===== config.mk =====
export PLATFORM = asap7
export DESIGN_NAME = road_scroll_engine
export DESIGN_NICKNAME = d
export VERILOG_FILES = /design/src/rtl/road_pkg.sv /design/src/rtl/velocity_ramp.sv /design/src/rtl/road_scroll_engine.sv
export SDC_FILE = /design/constraint.sdc
export NUM_CORES = 1
export LEC_CHECK = 0
export BUFFER_PORTS_ARGS = -buffer_cell BUFx2_ASAP7_75t_R
export CAP_MARGIN = 20
export CORE_MARGIN = 1
export CORE_UTILIZATION = 51
export CORNER = BC
export CTS_CLUSTER_DIAMETER = 8
export DETAILED_ROUTE_END_ITERATION = 8
export GPL_TIMING_DRIVEN = 0
export HOLD_SLACK_MARGIN = 3.0
export PLACE_DENSITY = 0.77
export SKIP_CTS_REPAIR_TIMING = 1
export SLEW_MARGIN = 25
export SYNTH_ARGS = -nofsm -noshare
export SYNTH_HDL_FRONTEND = slang
export SYNTH_SLANG_ARGS = --single-unit

===== constraint.sdc =====
# times in ps, capacitances in fF
create_clock -name clk -period 270 [get_ports clk]
set_input_delay 81 -clock clk [delete_from_list [all_inputs] [get_ports clk]]
set_output_delay 81 -clock clk [all_outputs]
set_load 10 [all_outputs]

===== src/rtl/road_pkg.sv =====
// Shared types for the road scroll engine: speed codes,
// race FSM states and the speed-code to target-velocity map.
package road_pkg;

  localparam logic [1:0] SPD_STOP = 2'd0;
  localparam logic [1:0] SPD_SLOW = 2'd1;
  localparam logic [1:0] SPD_FAST = 2'd2;

  typedef enum logic [1:0] {
    ST_IDLE,
    ST_RUN,
    ST_FINISH
  } road_state_t;

  // Code 3 is not a legal speed and falls back to stop.
  function automatic logic [2:0] speed_target(
    input logic [1:0] spd,
    input logic [2:0] slow,
    input logic [2:0] fast
  );
    logic [2:0] t;
    t = 3'd0;
    unique case (1'b1)
      spd == SPD_STOP: t = 3'd0;
      spd == SPD_SLOW: t = slow;
      spd == SPD_FAST: t = fast;
      default:         t = 3'd0;
    endcase
    return t;
  endfunction

endpackage


===== src/rtl/velocity_ramp.sv =====
// Player velocity register: steps one pixel/frame toward
// the target on each enable pulse, with synchronous clear.
module velocity_ramp (
  input  logic       clk,
  input  logic       reset,
  input  logic       clear,
  input  logic       enable,
  input  logic [2:0] target,
  output logic [2:0] velocity
);

  always_ff @(posedge clk) begin
    if (reset || clear) begin
      velocity <= 3'd0;
    end else if (enable) begin
      if (velocity < target) begin
        velocity <= velocity + 3'd1;
      end else if (velocity > target) begin
        velocity <= velocity - 3'd1;
      end
    end
  end

endmodule


===== src/rtl/road_scroll_engine.sv =====
// Per-frame road scroll, distance and race FSM.
// Define ROAD_FUEL_EN to build the fuel burn/refuel logic.
module road_scroll_engine
  import road_pkg::*;
#(
  parameter int ROAD_HEIGHT = 480,
  parameter int SLOW_STEP   = 2,
  parameter int FAST_STEP   = 5,
  parameter int DIST_DIV    = 16,
  parameter int RACE_LEN    = 2000,
  parameter int FUEL_INIT   = 100
) (
  input  logic        clk,
  input  logic        resetN,
  input  logic        startOfFrame,
  input  logic        one_sec,
  input  logic [1:0]  speed,
  input  logic        start,
  input  logic        refuel,
  output logic [9:0]  scroll_offset,
  output logic [2:0]  velocity,
  output logic [15:0] distance,
  output logic [7:0]  fuel,
  output logic        fuel_empty,
  output logic        race_done,
  output logic        running
);

  localparam logic [10:0] RH   = 11'(ROAD_HEIGHT);
  localparam logic [2:0]  SLOW = 3'(SLOW_STEP);
  localparam logic [2:0]  FAST = 3'(FAST_STEP);
  localparam logic [7:0]  DD   = 8'(DIST_DIV);
  localparam logic [15:0] RL   = 16'(RACE_LEN);
  localparam logic [7:0]  FI   = 8'(FUEL_INIT);

  road_state_t state;
  logic [7:0]  acc;
  logic        finish_now;
  logic        restart;
  logic        frame;
  logic [2:0]  target;
  logic [10:0] off_sum;
  logic [10:0] off_wrap;
  logic [7:0]  acc_sum;

  assign finish_now = (state == ST_RUN) && (distance >= RL);
  assign restart    = (state == ST_FINISH) && start;
  assign frame      = (state == ST_RUN) && startOfFrame && !finish_now;

  assign target = fuel_empty ? 3'd0
                : speed_target(speed, SLOW, FAST);

  // Velocity is always below the road height, so one subtract wraps.
  assign off_sum  = {1'b0, scroll_offset} + {8'd0, velocity};
  assign off_wrap = (off_sum >= RH) ? off_sum - RH : off_sum;
  assign acc_sum  = acc + {5'd0, velocity};

  velocity_ramp u_ramp (
    .clk      (clk),
    .reset    (resetN),
    .clear    (finish_now || restart),
    .enable   (frame),
    .target   (target),
    .velocity (velocity)
  );

  always_ff @(posedge clk) begin
    if (resetN) begin
      state         <= ST_IDLE;
      scroll_offset <= 10'd0;
      distance      <= 16'd0;
      acc           <= 8'd0;
      race_done     <= 1'b0;
      running       <= 1'b0;
    end else begin
      unique case (state)
        ST_IDLE: begin
          if (start) begin
            state   <= ST_RUN;
            running <= 1'b1;
          end
        end
        ST_RUN: begin
          if (finish_now) begin
            state     <= ST_FINISH;
            race_done <= 1'b1;
            running   <= 1'b0;
          end else if (startOfFrame) begin
            scroll_offset <= off_wrap[9:0];
            if (acc_sum >= DD) begin
              acc <= acc_sum - DD;
              if (distance != 16'hFFFF) begin
                distance <= distance + 16'd1;
              end
            end else begin
              acc <= acc_sum;
            end
          end
        end
        ST_FINISH: begin
          if (start) begin
            state         <= ST_RUN;
            race_done     <= 1'b0;
            running       <= 1'b1;
            scroll_offset <= 10'd0;
            distance      <= 16'd0;
            acc           <= 8'd0;
          end
        end
        default: state <= ST_IDLE;
      endcase
    end
  end

`ifdef ROAD_FUEL_EN
  logic [7:0] burn;
  logic [7:0] fuel_nx;
  logic       load;

  assign load = refuel || restart || ((state == ST_IDLE) && start);

  always_comb begin
    burn = 8'd0;
    if (velocity == 3'd0) begin
      burn = 8'd0;
    end else if (velocity <= SLOW) begin
      burn = 8'd1;
    end else begin
      burn = 8'd2;
    end
  end

  always_comb begin
    fuel_nx = fuel;
    if (load) begin
      fuel_nx = FI;
    end else if ((state == ST_RUN) && one_sec) begin
      fuel_nx = (fuel > burn) ? fuel - burn : 8'd0;
    end
  end

  always_ff @(posedge clk) begin
    if (resetN) begin
      fuel       <= FI;
      fuel_empty <= 1'b0;
    end else begin
      fuel       <= fuel_nx;
      fuel_empty <= (fuel_nx == 8'd0);
    end
  end
`else
  logic unused_fuel_inputs;

  assign unused_fuel_inputs = ^{refuel, one_sec};
  assign fuel       = FI;
  assign fuel_empty = 1'b0;
`endif

endmodule


==> key figures, run 1 <==
Layout
  • NumNets Final: 391
  • Share of cells above drive strength 1: 0.4079
  • Post-Layout Cell Count: ~440
  • Syn-to-layout area delta: 14.22%
  • Design Area, Final: 44.40 µm²
  • Diode count: 0
  • Final core utilization: 0.5910

Global routing
  • Largest net degree at the start of global routing: 12
  • First-pass GRT wire length: approximately 1.2 mm
  • Vias in the first global route: between 2000 and 3000
  • Overflow after GRT: 0
  • GRT Overall Usage: 0.08078

Clocking
  • CTS Root Cell: BUFx2
  • Clk pin slew, worst setup/hold paths: 26 ps
  • TritonCTS buffer count: 5
  • Htree depth: 2
  • Worst skew pair latency: just over 40 ps
  • Max Root-Sink Buffers: 2
  • CTS tree: done
  • CTS sink count: 41

Routing
  • Vias: around 3000
  • Drt first pass iters: 4
  • DRT Wirelength: roughly 730 µm
  • DR WL M4: approximately 65 µm
  • Via/cell ratio: 6.712
  • M2 Routed Length: 288 µm
  • WL per Instance: between 1.5 and 2 µm
  • DRC errors left: 0
  • M3 Routed Length: between 300 and 400 µm
  • Top layer in use: M5
  • 1st-iter DRT viols: 71
  • DRT antenna net count: 0

Placed design
  • Post-place instance area: about 44 µm²
  • Number of port buffers: 35
  • Final HPWL DP: around 560 µm
  • Gpl congestion: about 0.56
  • Pre-CTS setup slack: -0.3243 ps
  • Inst Count DP: ~430

Hold path
  • Worst Hold Endpoint: race_done
  • HP Class: reg -> reg
  • Hold depth: 1
  • Hold Path Origin: race_done

Die
  • Rows: 32
  • Die footprint: approximately 120 µm²
  • Core Box Area: roughly 75 µm²
  • Ports: between 40 and 50
  • Die Span Y: approximately 11 µm
  • Initial Util: 0.5175
  • Die Wd: ~11 µm

Timing
  • Max Clock Skew: roughly 5.1 ps
  • Min Tclk post-route: 263.0 ps
  • Final setup violation count: 0
  • Final TNS setup: 0 ps
  • Slew Viols, Final: 0
  • Relative slew slack: 0.7850
  • RSZ-0062 raised after global routing: false
  • Measured slew at the worst slew-check pin: between 60 and 70 ps
  • Final period util: 0.9741
  • Hold WS: around 37 ps
  • Max frequency: roughly 3800 MHz
  • Final setup margin: about 7 ps
  • Final hold vios: 0

Worst setup path
  • WS Path Type: reg -> reg
  • R2R Setup Slk: between 7 and 8 ps
  • CP endpoint kind: flop
  • Reg-to-reg startpoint: u_ramp.velocity[0]
  • Worst Path Required: about 300 ps
  • Data arrival, critical path: around 290 ps
  • Capturing point of the worst reg2reg path: distance[8]
  • Crit. Startpoint: u_ramp.velocity[0]
  • Worst reg2reg path depth: 10
  • CP Launch Type: flop
  • Crit path max fanout: 10

Logic synthesis
  • Share of the synthesized area in the top cell type: 0.3076
  • Mapped Cells: ~330
  • Sequential cell area fraction in the yosys report: 0.3076
  • Mapped Area: 38.87 µm²
  • Yosys cell types: 39
  • Ys flop type: DFFHQNx1
  • Top cells by area, synth: DFFHQNx1 (31%), NOR2x1 (6.1%), OA21x2 (5.5%)
  • Warnings, synthesis: 1
  • Yosys top cell by area: DFFHQNx1
  • Top-count cell post-synth: INVx1
  • Async set or reset register ratio after synthesis: 0
  • Post-synth top cells: INVx1 (44), DFFHQNx1 (41), NOR2x1 (27)
  • Syn avg cell area: around 0.12 µm²
  • FF+latch count, synth: approximately 40

Pwr
  • Tot Pwr: roughly 450 µW
  • Maximum vdd drop: about 3200 µV
  • Pwr per Cell Area: about 10000 nW/µm²
  • P_leak: slightly below 30 nW

Run
  • Maxcap violations: 0

Outcome
  • Status: complete, no violations
==> cells by family (layout without fill, tap and decap cells) <==
| kind of cell | after synthesis | count (layout) | synth area share |
|---|---|---|---|
| simple gates | 131 | 131 | 0.3117 |
| compound gates | 75 | 75 | 0.2318 |
| buf+inv | 68 | 113 | 0.09827 |
| flops | 41 | 41 | 0.3076 |
| fa+ha+maj | 6 | 6 | 0.02776 |
| xor+xnor | 5 | 5 | 0.02063 |
| other cells | 2 | 9 | 0.002251 |
==> critical path, cell delays in order (launching register included) <==
cell and delay, ps:
DFFHQNx1 37, BUFx2 25, NOR2x1 14, FAx1 25
MAJx2 30, OR2x2 22, OA21x2 19, AO21x2 21
BUFx6f 16, OA211x2 29, OAI22x1 11
==> state kept, by name, summed over array words and instances (netlist names) <==
signal           count
u_ramp.velocity      3
state                2
race_done            1
running              1
distance            16
scroll_offset       10
acc                  8
==> how the worst max path moves through the flow <==
stage / endpoint / cells past startpoint
floorplan: distance[8] / 9
global placement: u_ramp.velocity[2] / 9
detailed placement: u_ramp.velocity[2] / 9
CTS: distance[8] / 9
global route: distance[8] / 10
finish: distance[8] / 10
==> report_power, final <==
part / internal [mW] / switching (mW) / total, mW
clock: 0.0392 / 0.0749 / 0.114
combinational: 0.0358 / 0.0580 / 0.0938
sequential: 0.233 / 0.00412 / 0.237
==> layout make-up <==
type | instances | area (µm²)
Fill cell | 470 | 30.72
Inverter | 44 | 1.954
Clock buffer | 8 | 0.5832
Tie cell | 9 | 0.3937
Multi-Input combinational cell | 217 | 23.01
Tap cell | 64 | 1.866
Buffer | 24 | 1.895
Sequential cell | 41 | 11.97
Timing Repair Buffer | 37 | 2.726
==> cells in the final DEF (no fill, tap or decap), types with 8 or more instances in the layout <==
master     n
BUFx2     65
INVx1     43
DFFHQNx1  40
NOR2x1    27
AND2x2    22
OA21x2    21
OR3x1     19
AND3x1    18
OA211x2   15
NAND2x1   12
OR2x2     10
OAI22x1    8
==> metal layers <==
metal,track usage,up-vias
M6,0,0
M5,0.02497,0
M2,0.1829,1584
M1,-,1204
M4,0.02260,30
M7,0,-
M3,0.1636,162
Power figures use the tool's default switching activity.
==> inputs of run 2 (changes only) <==
--- a/config.mk
+++ b/config.mk
@@ -14,6 +14,7 @@
 export DETAILED_ROUTE_END_ITERATION = 8
 export GPL_TIMING_DRIVEN = 0
 export HOLD_SLACK_MARGIN = 3.0
+export MAX_ROUTING_LAYER = M5
 export PLACE_DENSITY = 0.77
 export SKIP_CTS_REPAIR_TIMING = 1
 export SLEW_MARGIN = 25
==> run 2 against run 1 <==
Power about the same. Sequential share of layout area unchanged. Critical path depth did not move. Clock-buffer cell count unchanged. Largest power group unchanged. Highest routed layer unchanged.
==> key figures, run 2 (same netlist as run 1, synthesis figures left out) <==
Outcome
  • Status: complete, no violations

Layout
  • Syn-to-layout area delta: 14.22%
  • Share of cells above drive strength 1: 0.4079
  • Max reg flops: 16
  • Diode count: 0
  • Final core utilization: 0.5910
  • Most frequent cells in the layout: BUFx2 (65), INVx1 (43), DFFHQNx1 (40)
  • Largest Register: distance
  • NumNets Final: a little under 400
  • Commonest non-fill, non-tap cell in the layout: BUFx2
  • Top Registers: distance (16), scroll_offset (10), acc (8)

Timing
  • Final TNS setup: 0 ps
  • Final setup margin: between 7 and 8 ps
  • Final hold vios: 0
  • Relative slew slack: 0.7853
  • Max frequency: about 3800 MHz
  • Min Tclk post-route: about 260 ps
  • RSZ-0062 raised after global routing: false
  • Final period util: 0.9734
  • Final setup violation count: 0
  • Slew Viols, Final: 0
  • Measured slew at the worst slew-check pin: 68.71 ps
  • Max Clock Skew: around 4.9 ps

Clocking
  • TritonCTS buffer count: 5
  • Worst skew pair latency: 41 ps
  • CTS tree: done
  • CTS sink count: 41
  • Clk pin slew, worst setup/hold paths: 26 ps
  • CTS Root Cell: BUFx2
  • Htree depth: 2
  • Max Root-Sink Buffers: 2

Worst setup path
  • CP endpoint kind: flop
  • Worst Path Required: 299 ps
  • Crit path max fanout: 10
  • Data arrival, critical path: approximately 300 ps
  • WS Path Type: reg -> reg
  • CP Launch Type: flop

Die
  • Die footprint: 115.1 µm²
  • Core Box Area: around 75 µm²
  • Initial Util: 0.5175
  • Die Span Y: 10.73 µm
  • Die Wd: 10.73 µm
  • Ports: 48
  • Rows: 32

Pwr
  • P_leak: 29.28 nW
  • Comb power frac: 0.211
  • Clk pwr share: 0.256
  • Switching power: around 140 µW
  • Switching share of power: 0.3074
  • Maximum vdd drop: between 3000 and 4000 µV
  • Tot Pwr: 445.0 µW
  • Pwr per Cell Area: 10020 nW/µm²
  • Sequential share of power: 0.533
  • Pint: just over 300 µW

Routing
  • DRC errors left: 0
  • DRT antenna net count: 0
  • Via/cell ratio: 6.631
  • Drt first pass iters: 4
  • 1st-iter DRT viols: 83
  • WL per Instance: 1.642 µm
  • Vias: between 2000 and 3000
  • DRT Wirelength: around 730 µm

Placed design
  • Gpl congestion: a little over 0.6
  • Pre-CTS setup slack: -0.3726 ps
  • Final HPWL DP: between 500 and 600 µm
  • Number of port buffers: 35

Global routing
  • Largest net degree at the start of global routing: 12
  • GRT Overall Usage: 0.1053
  • Vias in the first global route: 2808
  • Overflow after GRT: 0
  • First-pass GRT wire length: between 1 and 1.5 mm

Hold path
  • HP Class: reg -> reg

Run
  • Maxcap violations: 0
-- run 2: cell counts in the layout (fill, tap and decap cells not counted) --
No cell type changed its count.
-- run 2: stage by stage --
stage | instances | hold WS, ps | cell area [µm²]
final | 444 | 37.12 | 44.40
after global routing | 444 | 38.63 | 44.40
after CTS | 442 | 37.19 | 44.21
after detailed placement | 434 | 35.97 | 43.62
after global placement | 434 | 35.43 | 43.62
after floorplan | 335 | 34.47 | 39.21
-- run 2: final cells by class --
type / instances / area [µm²]
Timing Repair Buffer: 37 / 2.726
Inverter: 44 / 1.954
Tap cell: 64 / 1.866
Fill cell: 470 / 30.72
Clock buffer: 8 / 0.5832
Buffer: 24 / 1.895
Tie cell: 9 / 0.3937
Sequential cell: 41 / 11.97
Multi-Input combinational cell: 217 / 23.01
-- run 2: worst paths after layout --
path	from	endpoint	slack, ps	depth (start not counted)
setup / recovery	u_ramp.velocity[0]	distance[8]	7	10
hold / removal	race_done	race_done	37	1
setup reg to reg	u_ramp.velocity[0]	distance[8]	7	10
hold reg to reg	race_done	race_done	37	1
-- run 2: worst max-delay path: stages, from the launching register on --
cell and delay [ps]:
DFFHQNx1 37, BUFx2 25, NOR2x1 14, FAx1 25, MAJx2 30, OR2x2 22
OA21x2 19, AO21x2 21, BUFx6f 16, OA211x2 29, OAI22x1 11
-- run 2: routing by layer --
metal | vias to the layer above | part of all wire | wire length [µm] | global-route usage
M1 | 1204 | - | - | -
M2 | 1552 | 0.40 | 295 | 0.1858
M3 | 156 | 0.47 | 345 | 0.1628
M4 | 32 | 0.081 | 59 | 0.01973
M5 | 0 | 0.038 | 28 | 0.02572
M6 | 0 | 0 | 0 | -
M7 | - | 0 | 0 | -
-- run 2: power groups by stage --
stage | registers [mW] | logic (mW) | clock network, mW
floorplan | 0.246 | 0.0813 | 0
global placement | 0.247 | 0.0914 | 0
detailed placement | 0.247 | 0.0919 | 0
CTS | 0.238 | 0.0921 | 0.115
global route | 0.238 | 0.0971 | 0.121
finish | 0.237 | 0.0937 | 0.114
==> inputs of run 3 (changes only) <==
--- a/config.mk
+++ b/config.mk
@@ -5,7 +5,7 @@
 export SDC_FILE = /design/constraint.sdc
 export NUM_CORES = 1
 export LEC_CHECK = 0
-export BUFFER_PORTS_ARGS = -buffer_cell BUFx2_ASAP7_75t_R
+export BUFFER_PORTS_ARGS = -buffer_cell BUFx3_ASAP7_75t_R
 export CAP_MARGIN = 20
 export CORE_MARGIN = 1
 export CORE_UTILIZATION = 51
==> run 3 against run 2 <==
Sequential power about the same. Final cell count unchanged. Sequential share of layout area is 0.31 points lower. Hold slack worse by 0.79 ps. Utilization up 0.68 points. Setup slack improved by 3.8 ps. Via count down 1.5%. Wire length is 0.55% lower.
==> key figures, run 3 (same netlist as run 1, synthesis figures left out) <==
Outcome
  • Status: complete, no violations

Pwr
  • Pint: a little over 300 µW
  • Comb power frac: 0.214
  • Clk pwr share: 0.251
  • Switching share of power: 0.3030
  • Switching power: 134.5 µW
  • Sequential share of power: 0.534
  • Pwr per Cell Area: around 9900 nW/µm²
  • Maximum vdd drop: 3272 µV
  • P_leak: just over 30 nW

Timing
  • Measured slew at the worst slew-check pin: 69.42 ps
  • Final hold vios: 0
  • Final TNS setup: 0 ps
  • RSZ-0062 raised after global routing: false
  • Slew Viols, Final: 0
  • Relative slew slack: 0.7830
  • Max Clock Skew: ~3.6 ps
  • Final setup violation count: 0
  • Max frequency: between 3000 and 4000 MHz
  • Final period util: 0.9595
  • Min Tclk post-route: ~260 ps
  • Final setup margin: roughly 11 ps

Placed design
  • Number of port buffers: 35
  • Pre-CTS setup slack: about 1.5 ps
  • Gpl congestion: 0.5987
  • Final HPWL DP: 552.6 µm
  • Post-place instance area: ~44 µm²

Clocking
  • CTS Root Cell: BUFx2
  • CTS tree: done
  • TritonCTS buffer count: 5
  • Worst skew pair latency: between 30 and 40 ps
  • Max Root-Sink Buffers: 2
  • CTS sink count: between 40 and 50
  • Htree depth: 2
  • Clk pin slew, worst setup/hold paths: between 20 and 30 ps

Die
  • Ports: between 40 and 50
  • Initial Util: 0.5175
  • Die Wd: approximately 11 µm
  • Core Box Area: around 75 µm²
  • Rows: 32
  • Die Span Y: 10.73 µm
  • Die footprint: around 120 µm²

Routing
  • M3 Routed Length: 340 µm
  • DRT Wirelength: slightly above 700 µm
  • M2 Routed Length: roughly 310 µm
  • Drt first pass iters: 4
  • DR WL M4: 53 µm
  • Via/cell ratio: between 6 and 7
  • 1st-iter DRT viols: 78
  • DRC errors left: 0
  • Vias: 2901
  • WL per Instance: about 1.6 µm
  • DRT antenna net count: 0

Worst setup path
  • CP endpoint kind: flop
  • Data arrival, critical path: approximately 290 ps
  • Worst Path Required: 298 ps
  • CP Launch Type: flop
  • Crit path max fanout: 10
  • WS Path Type: reg -> reg

Layout
  • Diode count: 0
  • Largest Register: distance
  • Design Area, Final: about 45 µm²
  • NumNets Final: 391
  • Sequential Area: 11.97 µm²
  • Most frequent cells in the layout: INVx1 (43), DFFHQNx1 (40), BUFx3 (37)
  • Commonest non-fill, non-tap cell in the layout: INVx1
  • Syn-to-layout area delta: 15.53%
  • Share of cells above drive strength 1: 0.4079
  • Fillers: approximately 450
  • Area occupied by multi-input gates: roughly 23 µm²
  • Top Registers: distance (16), scroll_offset (10), acc (8)
  • Max reg flops: 16

Global routing
  • GRT Overall Usage: 0.1043
  • First-pass GRT wire length: around 1.2 mm
  • Largest net degree at the start of global routing: 12
  • Overflow after GRT: 0
  • Vias in the first global route: around 2700

Run
  • Maxcap violations: 0

Hold path
  • HP Class: reg -> reg
-- run 3: cell types whose count changed in the layout (fill, tap and decap cells not counted) --
cell | previous run | this run
BUFx2 | 65 | 30
BUFx3 | 2 | 37
-- run 3: worst max-delay path, cell delays in order, from the launching register on --
cell and delay [ps]:
DFFHQNx1 37, BUFx2 24, NOR2x1 14, FAx1 24, MAJx2 30, OR2x2 22, OA21x2 19, AO21x2 21
BUFx6f 16, OA211x2 29, OAI22x1 11
-- run 3: worst paths after layout --
path | slack [ps] | startpoint | end | depth (start not counted)
max | 11 | u_ramp.velocity[0] | distance[8] | 10
min | 36 | race_done | race_done | 1
max reg2reg | 11 | u_ramp.velocity[0] | distance[8] | 10
min reg2reg | 36 | race_done | race_done | 1
-- run 3: through the flow --
| stage | power, mW | hold slack, ps | utilization | std cells |
|---|---|---|---|---|
| after floorplan | 0.3275 | 34.47 | - | 335 |
| after global placement | 0.3395 | 35.71 | 0.5875 | 434 |
| after detailed placement | 0.3400 | 35.58 | 0.5875 | 434 |
| after CTS | 0.4441 | 36.72 | 0.5953 | 442 |
| after global routing | 0.4551 | 37.91 | 0.5978 | 444 |
| final | 0.4438 | 36.33 | 0.5978 | 444 |
-- run 3: final cells by class --
type,count,share of cell area
inverter,44,0.04351
buffer,24,0.04221
sequential,41,0.2666
tie,9,0.008766
clock buffer,8,0.01299
timing repair buffer,37,0.07208
tap,64,0.04156
multi-input combinational,217,0.5123
-- run 3: layer usage --
| layer | GRT usage | up-vias | share of wire |
|---|---|---|---|
| M1 | - | 1204 | - |
| M5 | 0.02423 | 0 | 0.034 |
| M2 | 0.1991 | 1522 | 0.42 |
| M7 | - | - | 0 |
| M3 | 0.1512 | 148 | 0.47 |
| M6 | - | 0 | 0 |
| M4 | 0.01758 | 27 | 0.073 |
-- run 3: power groups by stage --
stage / registers (mW) / logic [mW] / clock network, mW
final: 0.237 / 0.0951 / 0.111
after global routing: 0.238 / 0.0987 / 0.119
after CTS: 0.238 / 0.0935 / 0.113
after detailed placement: 0.247 / 0.0932 / 0
after global placement: 0.247 / 0.0928 / 0
after floorplan: 0.246 / 0.0813 / 0
